<file path="config.mk">
export PLATFORM = asap7
export DESIGN_NAME = robo_controller
export DESIGN_NICKNAME = d
export VERILOG_FILES = /design/src/rtl/robo_controller_pkg.sv /design/src/rtl/robo_controller_pulse_gen.sv /design/src/rtl/robo_controller.sv
export SDC_FILE = /design/constraint.sdc
export NUM_CORES = 1
export LEC_CHECK = 0
export ABC_AREA = 1
export BUFFER_PORTS_ARGS = -buffer_cell BUFx2_ASAP7_75t_R
export CAP_MARGIN = 20
export CORE_ASPECT_RATIO = 1.4
export CORE_UTILIZATION = 27
export CORNER = BC
export DETAILED_ROUTE_END_ITERATION = 12
export MAX_ROUTING_LAYER = M5
export PLACE_DENSITY = 0.45
export SLEW_MARGIN = 20
export SYNTH_ARGS = -nofsm -noshare
export SYNTH_HDL_FRONTEND = slang
export SYNTH_HIERARCHICAL = 1
export SYNTH_MINIMUM_KEEP_SIZE = 0
export SYNTH_SLANG_ARGS = --single-unit
</file>
<file path="constraint.sdc">
# times in ps, capacitances in fF
create_clock -name clock -period 330 [get_ports clock]
set_input_delay 82.5 -clock clock [delete_from_list [all_inputs] [get_ports clock]]
set_output_delay 82.5 -clock clock [all_outputs]
set_load 0.5 [all_outputs]
</file>
<file path="src/rtl/robo_controller_pkg.sv">
// Shared encodings, defaults and helpers for the wall-following robot controller.
package robo_controller_pkg;

  localparam int unsigned REMOVE_CYCLES_DEF   = 3;
  localparam int unsigned MAX_RIGHT_TURNS_DEF = 4;
  localparam int unsigned RIGHT_TURN_PULSES   = 3;
  localparam int unsigned PULSE_W             = 8;
  localparam int unsigned COUNT_W             = 8;

  typedef enum logic [2:0] {
    ST_IDLE   = 3'd0,
    ST_DECIDE = 3'd1,
    ST_CMD    = 3'd2,
    ST_SETTLE = 3'd3,
    ST_REMOVE = 3'd4,
    ST_DONE   = 3'd5,
    ST_STUCK  = 3'd6
  } state_t;

  typedef enum logic [1:0] {
    CMD_NONE   = 2'd0,
    CMD_ADV    = 2'd1,
    CMD_TURN   = 2'd2,
    CMD_REMOVE = 2'd3
  } cmd_t;

  // Increment that holds at all-ones instead of wrapping.
  function automatic logic [COUNT_W-1:0] sat_inc(input logic [COUNT_W-1:0] v);
    return (&v) ? v : COUNT_W'(v + COUNT_W'(1));
  endfunction

endpackage

</file>
<file path="src/rtl/robo_controller_pulse_gen.sv">
// Holds one command line high for a programmed number of cycles; last_c flags
// the final cycle so the controller can leave its command state in step.
module robo_pulse_gen
  import robo_controller_pkg::*;
#(
  parameter bit REMOVE_EN = 1'b1
) (
  input  logic               clock,
  input  logic               reset,
  input  logic               trigger,
  input  cmd_t               sel,
  input  logic [PULSE_W-1:0] len,
  output logic               avancar,
  output logic               girar,
  output logic               remover,
  output logic               last_c
);

  logic [PULSE_W-1:0] cnt_q;
  logic               active_c;

  assign active_c = avancar | girar | remover;
  assign last_c   = active_c && (cnt_q == '0);

  // cnt_q holds the number of cycles still to run after the current one.
  always_ff @(posedge clock or negedge reset) begin
    if (!reset) begin
      avancar <= 1'b0;
      girar   <= 1'b0;
      remover <= 1'b0;
      cnt_q   <= '0;
    end else if (trigger) begin
      avancar <= (sel == CMD_ADV);
      girar   <= (sel == CMD_TURN);
      remover <= REMOVE_EN && (sel == CMD_REMOVE);
      cnt_q   <= len - PULSE_W'(1);
    end else if (active_c) begin
      if (cnt_q == '0) begin
        avancar <= 1'b0;
        girar   <= 1'b0;
        remover <= 1'b0;
      end else begin
        cnt_q <= cnt_q - PULSE_W'(1);
      end
    end
  end

endmodule

</file>
<file path="src/rtl/robo_controller.sv">
// Wall-following robot controller issuing advance/turn/remove commands.
// Define ROBO_BARRIER_REMOVE_EN to enable the barrier-removal path.
module robo_controller
  import robo_controller_pkg::*;
#(
  parameter int unsigned REMOVE_CYCLES   = REMOVE_CYCLES_DEF,
  parameter int unsigned MAX_RIGHT_TURNS = MAX_RIGHT_TURNS_DEF
) (
  input  logic               clock,
  input  logic               reset,
  input  logic               start,
  input  logic               head_in,
  input  logic               left_in,
  input  logic               under_in,
  input  logic               barrier_in,
  output logic               avancar,
  output logic               girar,
  output logic               remover,
  output logic               busy,
  output logic               done,
  output logic               stuck,
  output logic [COUNT_W-1:0] move_count
);

`ifdef ROBO_BARRIER_REMOVE_EN
  localparam bit REMOVE_EN = 1'b1;
`else
  localparam bit REMOVE_EN = 1'b0;
`endif

  state_t             state_q, state_d;
  logic [COUNT_W-1:0] move_d;
  logic [COUNT_W-1:0] turn_cnt_q, turn_cnt_d;
  logic               turned_left_q, turned_left_d;
  logic               pg_trigger_c;
  cmd_t               pg_sel_c;
  logic [PULSE_W-1:0] pg_len_c;
  logic               pg_last_c;

  robo_pulse_gen #(
    .REMOVE_EN (REMOVE_EN)
  ) u_pulse_gen (
    .clock   (clock),
    .reset   (reset),
    .trigger (pg_trigger_c),
    .sel     (pg_sel_c),
    .len     (pg_len_c),
    .avancar (avancar),
    .girar   (girar),
    .remover (remover),
    .last_c  (pg_last_c)
  );

  // Next-state and command selection; sensors only matter in DECIDE.
  always_comb begin
    state_d       = state_q;
    move_d        = move_count;
    turn_cnt_d    = turn_cnt_q;
    turned_left_d = turned_left_q;
    pg_trigger_c  = 1'b0;
    pg_sel_c      = CMD_NONE;
    pg_len_c      = PULSE_W'(1);
    case (state_q)
      ST_IDLE: begin
        if (start) begin
          state_d       = ST_DECIDE;
          move_d        = '0;
          turn_cnt_d    = '0;
          turned_left_d = 1'b0;
        end
      end
      ST_DECIDE: begin
        if (!start) begin
          state_d = ST_IDLE;
        end else if (under_in) begin
          state_d = ST_DONE;
        end else if (!left_in && !turned_left_q) begin
          pg_trigger_c  = 1'b1;
          pg_sel_c      = CMD_TURN;
          turned_left_d = 1'b1;
          state_d       = ST_CMD;
        end else if (REMOVE_EN && barrier_in) begin
          pg_trigger_c = 1'b1;
          pg_sel_c     = CMD_REMOVE;
          pg_len_c     = PULSE_W'(REMOVE_CYCLES);
          state_d      = ST_REMOVE;
        end else if (!head_in && !barrier_in) begin
          pg_trigger_c  = 1'b1;
          pg_sel_c      = CMD_ADV;
          turned_left_d = 1'b0;
          turn_cnt_d    = '0;
          move_d        = sat_inc(move_count);
          state_d       = ST_CMD;
        end else begin
          // Blocked ahead (an unremovable barrier counts as a wall): turn right.
          pg_trigger_c = 1'b1;
          pg_sel_c     = CMD_TURN;
          pg_len_c     = PULSE_W'(RIGHT_TURN_PULSES);
          turn_cnt_d   = turn_cnt_q + COUNT_W'(1);
          state_d      = ST_CMD;
        end
      end
      ST_CMD: begin
        if (pg_last_c) begin
          state_d = (turn_cnt_q == COUNT_W'(MAX_RIGHT_TURNS)) ? ST_STUCK : ST_SETTLE;
        end
      end
`ifdef ROBO_BARRIER_REMOVE_EN
      ST_REMOVE: begin
        if (pg_last_c) state_d = ST_SETTLE;
      end
`endif
      ST_SETTLE: state_d = start ? ST_DECIDE : ST_IDLE;
      ST_DONE, ST_STUCK: begin
        if (!start) state_d = ST_IDLE;
      end
      default: state_d = ST_IDLE;
    endcase
  end

  // State, counters and registered status.
  always_ff @(posedge clock or negedge reset) begin
    if (!reset) begin
      state_q       <= ST_IDLE;
      move_count    <= '0;
      turn_cnt_q    <= '0;
      turned_left_q <= 1'b0;
      busy          <= 1'b0;
      done          <= 1'b0;
      stuck         <= 1'b0;
    end else begin
      state_q       <= state_d;
      move_count    <= move_d;
      turn_cnt_q    <= turn_cnt_d;
      turned_left_q <= turned_left_d;
      busy          <= !(state_d inside {ST_IDLE, ST_DONE, ST_STUCK});
      done          <= (state_d == ST_DONE);
      stuck         <= (state_d == ST_STUCK);
    end
  end

endmodule

</file>
==> results.md, run 1 <==
| Stage | Result | This run |
|:---|:---|:---|
| sta | Worst hold-check slack | 40.23 ps |
| die | Chip width | 11.91 um |
| cells and area | Area delta synth->final | 15.83% |
| clocking | # H-tree levels | 2 |
| sta | Final Max Slew Viols | 0 |
| cells and area | Number of antenna repair diodes | 0 |
| worst setup path | Type of element capturing the critical path | register |
| power | Peak VDD IR | 4.221 mV |
| min path | Class of the worst hold path | register to register |
| die | Num ports | 21 |
| detailed routing | Wire length per cell after detailed routing | 1.445 um |
| power | Power density cells | 18410 nW/um2 |
| clocking | CTS buffer count | 5 |
| worst setup path | Highest net fanout along the worst path | 13 |
| worst setup path | Data required time of the critical path | 366 ps |
| yosys | Netlist area before placement | 37.12 um2 |
| worst setup path | Cells along the critical path | NAND2x2, NOR2x2, AND3x1, BUFx3, AOI21x1, INVx1, NAND2x1, OAI21x1 |
| global routing | Global-route usage over all layers | 5.966% |
| sta | Worst Tran Pin Value | 112.0 ps |
| placed design | Minimum setup slack after placement | 62.00 ps |
| yosys | Post-synth ARST share | 100.0% |
| detailed routing | Via-to-Cell Ratio | 5.068 |
| cells and area | Fraction of final layout cells sized beyond drive strength 1 | 25.51% |
| sta | Tcrit/Tclk final | 75.25% |
| global routing | Remaining Overflow, GRT | 0 |
| worst setup path | Critical Path Source Type | register |
| clocking | Post-CTS Setup Inserts | 0 |
| sta | Setup TNS Final | 0 ps |
| clocking | Max Buffers Root-to-Sink | 2 |
| sta | Worst Skew | 2.520 ps |
| clocking | Clk slew on worst S/H paths | 16 ps |
| job | Max-capacitance violation count | 0 |
| sta | Post-layout minimum cycle time | 248.3 ps |
| die | Die outline area | 189.0 um2 |
| sta | Unrepaired setup endpoints after global routing | no |
| outcome | Result of the run | finished clean |
| worst setup path | Delay-heaviest family, CP | simple AND/OR/NAND/NOR gates |
| sta | Count of final hold-check violations | 0 |
| yosys | Most frequently used flop master after synthesis | DFFASRHQNx1_ASAP7_75t_R |
| yosys | Distinct cell type count after synthesis | 34 |
| placed design | # port buffers | 19 |
| yosys | Sequential fraction of the synthesis area | 33.70% |
| cells and area | Number of nets in the layout | 347 |
| worst setup path | Critical Path Max Stage Delay | 57 ps |
| detailed routing | Number of vias after detailed routing | 2245 |
| worst setup path | Number of buffer and inverter stages on the critical path | 2 |
| sta | Total of endpoints with negative setup slack in the final report | 0 |
| global routing | Global-route wire length before repair | 1.073 mm |
| clocking | Worst-skew pair later-pin latency | 41 ps |
| cells and area | Final std cell area, no fill | 43.00 um2 |
| placed design | DP Area | 42.27 um2 |
| detailed routing | Count of nets left with antenna violations after detail routing | 0 |
| placed design | Detailed Place HPWL | 512.4 um |
| die | Initial standard-cell utilization of the core | 27.28% |
| detailed routing | Routed wire length | 640 um |
| placed design | Final Wtd Congestion | 0.5553 |
| yosys | Number of instances in the synthesized netlist | 280 |
| sta | Fmax | 4.027 GHz |
| clocking | Root buffer cell | BUFx4_ASAP7_75t_R |
| yosys | Post-synthesis average cell area | 0.1326 um2 |
| global routing | Pin count of the biggest net entering global routing | 34 |
| sta | Headroom to the max-slew limit | 65.00% |
| die | Core area | 136.1 um2 |
| worst setup path | Arrival time at the worst endpoint | 284 ps |
| yosys | Number of synthesis warnings | 33 |
| global routing | Vias in the first global route | 2291 |
| clocking | # resized after CTS | 0 |
| die | Height of the chip | 15.87 um |
| clocking | Sink count of the clock tree | 33 |
| sta | Post-layout worst setup margin | 81.68 ps |
| detailed routing | DRC marker count from the first detailed-route iteration | 23 |
| die | Num rows | 51 |
| yosys | FF+latch count, synth | 33 |
| power | Leakage dissipation | 21.06 nW |
| worst setup path | Standard cell with the maximum stage delay on the critical path | DFFASRHQNx1_ASAP7_75t_R |
| worst setup path | Type of the worst setup path | register to register |
| detailed routing | Pre-Repair DR Iteration Count | 3 |
| cells and area | Fillcell total | 718 |
| clocking | Clock tree from TritonCTS | done |
| clocking | Hold-fix buffers at CTS | 0 |
| detailed routing | Remaining DRCs | 0 |
[where the power goes]
part | leakage (nW) | internal (mW) | switching (mW)
sequential | 3.56 | 0.180 | 0.0492
clock | 0.511 | 0.0478 | 0.0508
combinational | 17.0 | 0.175 | 0.289
[registers in the layout (all words and copies together) (netlist names)]
register,count
turn_cnt_q,8
busy,1
u_pulse_gen/girar,1
u_pulse_gen/cnt_q,8
done,1
stuck,1
state_q,3
u_pulse_gen/avancar,1
turned_left_q,1
move_count,8
[layer usage]
layer / routed length [um] / share of wire (%) / global-route usage [%] / vias up
M7: 0 / 0 / - / -
M6: 0 / 0 / - / 0
M5: 23 / 3.6 / 1.753 / 0
M4: 16 / 2.5 / 1.149 / 19
M3: 362 / 57 / 10.41 / 38
M2: 238 / 37 / 8.759 / 1246
M1: - / - / - / 942
[synth_stat cells (3+ instances only)]
master,number,share of area (%)
OA21x2_ASAP7_75t_R,7,1.9
DFFASRHQNx1_ASAP7_75t_R,33,34
AND3x1_ASAP7_75t_R,8,1.9
NAND2x1_ASAP7_75t_R,44,10
AND2x2_ASAP7_75t_R,12,2.8
NAND3x1_ASAP7_75t_R,11,4.8
AOI21x1_ASAP7_75t_R,13,4.1
INVx1_ASAP7_75t_R,36,4.2
NOR2x1_ASAP7_75t_R,29,6.8
NAND2x2_ASAP7_75t_R,9,3.5
AO21x1_ASAP7_75t_R,11,2.6
BUFx12f_ASAP7_75t_R,3,2.1
NOR2x2_ASAP7_75t_R,10,3.9
INVx2_ASAP7_75t_R,7,1.1
OAI21x1_ASAP7_75t_R,18,5.7
NOR3x1_ASAP7_75t_R,5,2.2
[layout by cell type, fill, tap and decap left out, types with 2 or more instances in the layout]
| cell | n |
|---|---|
| INVx1_ASAP7_75t_R | 36 |
| XOR2x2_ASAP7_75t_R | 2 |
| AND2x2_ASAP7_75t_R | 12 |
| OAI21x1_ASAP7_75t_R | 18 |
| NAND2x2_ASAP7_75t_R | 9 |
| NAND2x1_ASAP7_75t_R | 44 |
| NOR3x1_ASAP7_75t_R | 5 |
| OR3x1_ASAP7_75t_R | 2 |
| INVx2_ASAP7_75t_R | 7 |
| BUFx4_ASAP7_75t_R | 5 |
| NOR2x1_ASAP7_75t_R | 29 |
| AO21x1_ASAP7_75t_R | 11 |
| TIEHIx1_ASAP7_75t_R | 34 |
| BUFx3_ASAP7_75t_R | 4 |
| NAND3x1_ASAP7_75t_R | 11 |
| TIELOx1_ASAP7_75t_R | 7 |
| OA21x2_ASAP7_75t_R | 7 |
| AND3x1_ASAP7_75t_R | 8 |
| BUFx2_ASAP7_75t_R | 22 |
| AOI21x1_ASAP7_75t_R | 13 |
| NAND3x2_ASAP7_75t_R | 2 |
| NOR2x2_ASAP7_75t_R | 10 |
| DFFASRHQNx1_ASAP7_75t_R | 33 |
[path summary, 6_finish.rpt]
check                      slack, ps                 startpoint                          endpoint  cells after the start
setup reg to reg                  82       state_q[1]$_DFF_PN0_  u_pulse_gen/cnt_q[7]$_DFFE_PN0P_                      8
min in group asynchronous         59                      reset         move_count[3]$_DFFE_PN0P_                      1
hold reg to reg                   40  move_count[7]$_DFFE_PN0P_         move_count[7]$_DFFE_PN0P_                      1
max in group asynchronous        248                      reset  u_pulse_gen/cnt_q[7]$_DFFE_PN0P_                      1
setup / recovery                  82       state_q[1]$_DFF_PN0_  u_pulse_gen/cnt_q[7]$_DFFE_PN0P_                      8
hold / removal                    40  move_count[7]$_DFFE_PN0P_         move_count[7]$_DFFE_PN0P_                      1
[final cells by class]
class / count / area [um2] / share of cell area (%)
well taps: 102 / 2.974 / 6.918
flip-flops and latches: 33 / 12.51 / 29.09
tie cells: 41 / 1.793 / 4.171
clock buffers: 8 / 0.7290 / 1.695
inverters: 45 / 2.143 / 4.985
multi-input cells: 191 / 21.11 / 49.10
repair buffers: 23 / 1.735 / 4.035
[logic make-up after synthesis]
group | synth area share, %
simple gates | 39.75
compound gates | 15.36
buf+inv | 8.955
flops | 33.70
xor+xnor | 1.767
other cells | 0.4713
[stage by stage]
| step | cells | util [%] | total power, mW |
|---|---|---|---|
| after CTS | 443 | 31.60 | 0.8035 |
| after global placement | 435 | 31.06 | 0.7025 |
| after floorplan | 317 | - | 0.6622 |
| final | 443 | 31.60 | 0.7916 |
| after detailed placement | 435 | 31.06 | 0.7019 |
| after global routing | 443 | 31.60 | 0.8300 |
(Power assumes the default switching activity.)
==> inputs of run 2 (changes only) <==
Settings changed: PLACE_DENSITY 0.45 to 0.47.
Clock period 330 ps to 200 ps, I/O delays scaled along.
==> run 2 against run 1 <==
Non-clock buffer count rose by 40. The run now ends with negative setup slack unresolved. Die area unchanged. Fmax increased by 13%. Register-to-register slack lost 100 ps. Clock skew about the same.
==> results.md, run 2 (synthesis gave the netlist of run 1 again) <==
| Stage | Result | This run |
|:---|:---|:---|
| sta | Post-layout worst setup margin | -20.13 ps |
| clocking | CTS buffer count | 5 |
| placed design | DP Area | 45.69 um2 |
| clocking | Worst-skew pair later-pin latency | 41 ps |
| sta | Tcrit/Tclk final | 110.1% |
| die | Height of the chip | 15.87 um |
| detailed routing | Routed wire length | 660 um |
| worst setup path | RR Endpoint | u_pulse_gen/cnt_q[4]$_DFFE_PN0P_ |
| sta | Worst Tran Pin Value | 120.6 ps |
| global routing | Remaining Overflow, GRT | 0 |
| clocking | Hold-fix buffers at CTS | 0 |
| worst setup path | Type of element capturing the critical path | register |
| placed design | Final Wtd Congestion | 0.5522 |
| sta | Fmax | 4.543 GHz |
| detailed routing | Via-to-Cell Ratio | 4.992 |
| outcome | Violations in the final reports | negative setup slack |
| die | Die outline area | 189.0 um2 |
| worst setup path | Highest net fanout along the worst path | 3 |
| detailed routing | DRC marker count from the first detailed-route iteration | 31 |
| worst setup path | Minimum setup slack among reg-to-reg paths | -20 ps |
| detailed routing | Wire length per cell after detailed routing | 1.366 um |
| detailed routing | Count of nets left with antenna violations after detail routing | 0 |
| placed design | Detailed Place HPWL | 529.6 um |
| sta | Final Max Slew Viols | 0 |
| worst setup path | Standard cell with the maximum stage delay on the critical path | DFFASRHQNx1_ASAP7_75t_R |
| worst setup path | Crit-path most repeated cell | NAND2x2_ASAP7_75t_R |
| clocking | Root buffer cell | BUFx4_ASAP7_75t_R |
| global routing | Global-route wire length before repair | 1.090 mm |
| cells and area | Largest regs | move_count (8), turn_cnt_q (8), u_pulse_gen/cnt_q (8) |
| cells and area | Fraction of final layout cells sized beyond drive strength 1 | 34.38% |
| cells and area | Area delta synth->final | 27.18% |
| placed design | # port buffers | 19 |
| sta | Unrepaired setup endpoints after global routing | yes |
| cells and area | Most frequent standard cell in the layout excluding fill and tap cells | NAND2x1_ASAP7_75t_R |
| cells and area | Commonest non-fill, non-tap cells in the layout | NAND2x1_ASAP7_75t_R (42), BUFx3_ASAP7_75t_R (41), INVx1_ASAP7_75t_R (35) |
| min path | Class of the worst hold path | primary input to async pin |
| placed design | Number of cells in the design after placement | 472 |
| global routing | Vias in the first global route | 2415 |
| power | Leakage dissipation | 25.71 nW |
| global routing | Global-route usage over all layers | 6.065% |
| worst setup path | Launching instance or port of the critical path | state_q[2]$_DFF_PN0_ |
| detailed routing | Number of vias after detailed routing | 2411 |
| sta | Worst hold-check slack | 29.59 ps |
| power | Peak VDD IR | 8.324 mV |
| detailed routing | Remaining DRCs | 0 |
| cells and area | Fillcell total | 721 |
| worst setup path | Worst flop-to-flop path startpoint | state_q[2]$_DFF_PN0_ |
| outcome | Result of the run | finished, violations left |
| die | Initial standard-cell utilization of the core | 27.28% |
| clocking | Clk slew on worst S/H paths | 16 ps |
| cells and area | Final std cell area, no fill | 47.21 um2 |
| die | Core area | 136.1 um2 |
| cells and area | Number of antenna repair diodes | 0 |
| clocking | Clock tree from TritonCTS | done |
| power | Power density cells | 32570 nW/um2 |
| sta | Worst Skew | 2.472 ps |
| clocking | Sink count of the clock tree | 33 |
| die | Num rows | 51 |
| worst setup path | Type of the worst setup path | register to register |
| worst setup path | Data required time of the critical path | 229 ps |
| sta | Setup TNS Final | -117.4 ps |
| clocking | Max Buffers Root-to-Sink | 2 |
| sta | Post-layout minimum cycle time | 220.1 ps |
| cells and area | Number of nets in the layout | 387 |
| worst setup path | Depth of the worst register-to-register path | 12 |
| sta | Count of final hold-check violations | 0 |
| clocking | # H-tree levels | 2 |
| worst setup path | Capture point of the critical path | u_pulse_gen/cnt_q[4]$_DFFE_PN0P_ |
| sta | Total of endpoints with negative setup slack in the final report | 12 |
| detailed routing | Pre-Repair DR Iteration Count | 3 |
| cells and area | Non-filler cells, final | 483 |
| die | Num ports | 21 |
| placed design | Minimum setup slack after placement | -23.32 ps |
| worst setup path | Critical Path Source Type | register |
| sta | Headroom to the max-slew limit | 62.32% |
| die | Chip width | 11.91 um |
| worst setup path | Cells along the critical path | NAND2x2, NOR2x2, AND3x2, OA211x2, INVx2, NAND2x1, NAND2x2, NAND2x2, NOR2x2, AND2x2, NOR2x1, AOI21x1 |
| job | Max-capacitance violation count | 0 |
| worst setup path | Critical Path Max Stage Delay | 50 ps |
| global routing | Pin count of the biggest net entering global routing | 34 |
| worst setup path | Arrival time at the worst endpoint | 249 ps |
[run 2: cell types whose count changed in the layout (fill, tap and decap cells not counted), sizes merged]
cell | previous run | this run
BUF | 31 | 71
[run 2: worst min path at each step]
stage                         startpoint                        end
2_1_floorplan                      reset             busy$_DFF_PN0_
3_3_place_gp   move_count[7]$_DFFE_PN0P_  move_count[7]$_DFFE_PN0P_
3_5_place_dp   move_count[7]$_DFFE_PN0P_  move_count[7]$_DFFE_PN0P_
4_1_cts                            reset  turn_cnt_q[3]$_DFFE_PN0P_
5_1_grt                            reset  turn_cnt_q[3]$_DFFE_PN0P_
6_report                           reset  turn_cnt_q[3]$_DFFE_PN0P_
[run 2: routing by layer]
metal / up-vias / wire length (um) / track usage, %
M1: 1022 / - / -
M2: 1330 / 245 / 9.064
M3: 44 / 372 / 10.51
M4: 15 / 22 / 1.192
M5: 0 / 19 / 1.687
M6: 0 / 0 / -
M7: - / 0 / -
[run 2: area by class of cell]
| class | instances | area [um2] | area share, % |
|---|---|---|---|
| repair buffers | 63 | 5.380 | 11.40 |
| flip-flops and latches | 33 | 12.51 | 26.50 |
| tie cells | 41 | 1.793 | 3.799 |
| inverters | 45 | 2.158 | 4.571 |
| well taps | 102 | 2.974 | 6.300 |
| clock buffers | 8 | 1.094 | 2.316 |
| multi-input cells | 191 | 21.30 | 45.12 |
[run 2: power by group]
group	switching [mW]	total [mW]	internal [mW]
Combinational	0.532	0.956	0.424
Clock	0.0888	0.227	0.138
Sequential	0.0577	0.355	0.297
Total	0.679	1.54	0.859
[run 2: critical path: cells and delay by family, from the launching register on]
| family | cells | cell delay (ps) |
|---|---|---|
| simple gates | 9 | 114 |
| flops | 1 | 50 |
| compound gates | 2 | 36 |
| buf+inv | 1 | 6 |
[run 2: timing repair]
item,in CTS,in global routing
endpoints found under the hold margin,0,0
setup endpoints to repair,19,24
setup buffers,1,2
gates resized for setup,2,2
pin swaps,3,3
[run 2: through the flow]
stage / util [%] / power [mW]
after floorplan: - / 1.096
after global placement: 33.58 / 1.308
after detailed placement: 33.58 / 1.309
after CTS: 34.50 / 1.544
after global routing: 34.69 / 1.608
final: 34.69 / 1.538
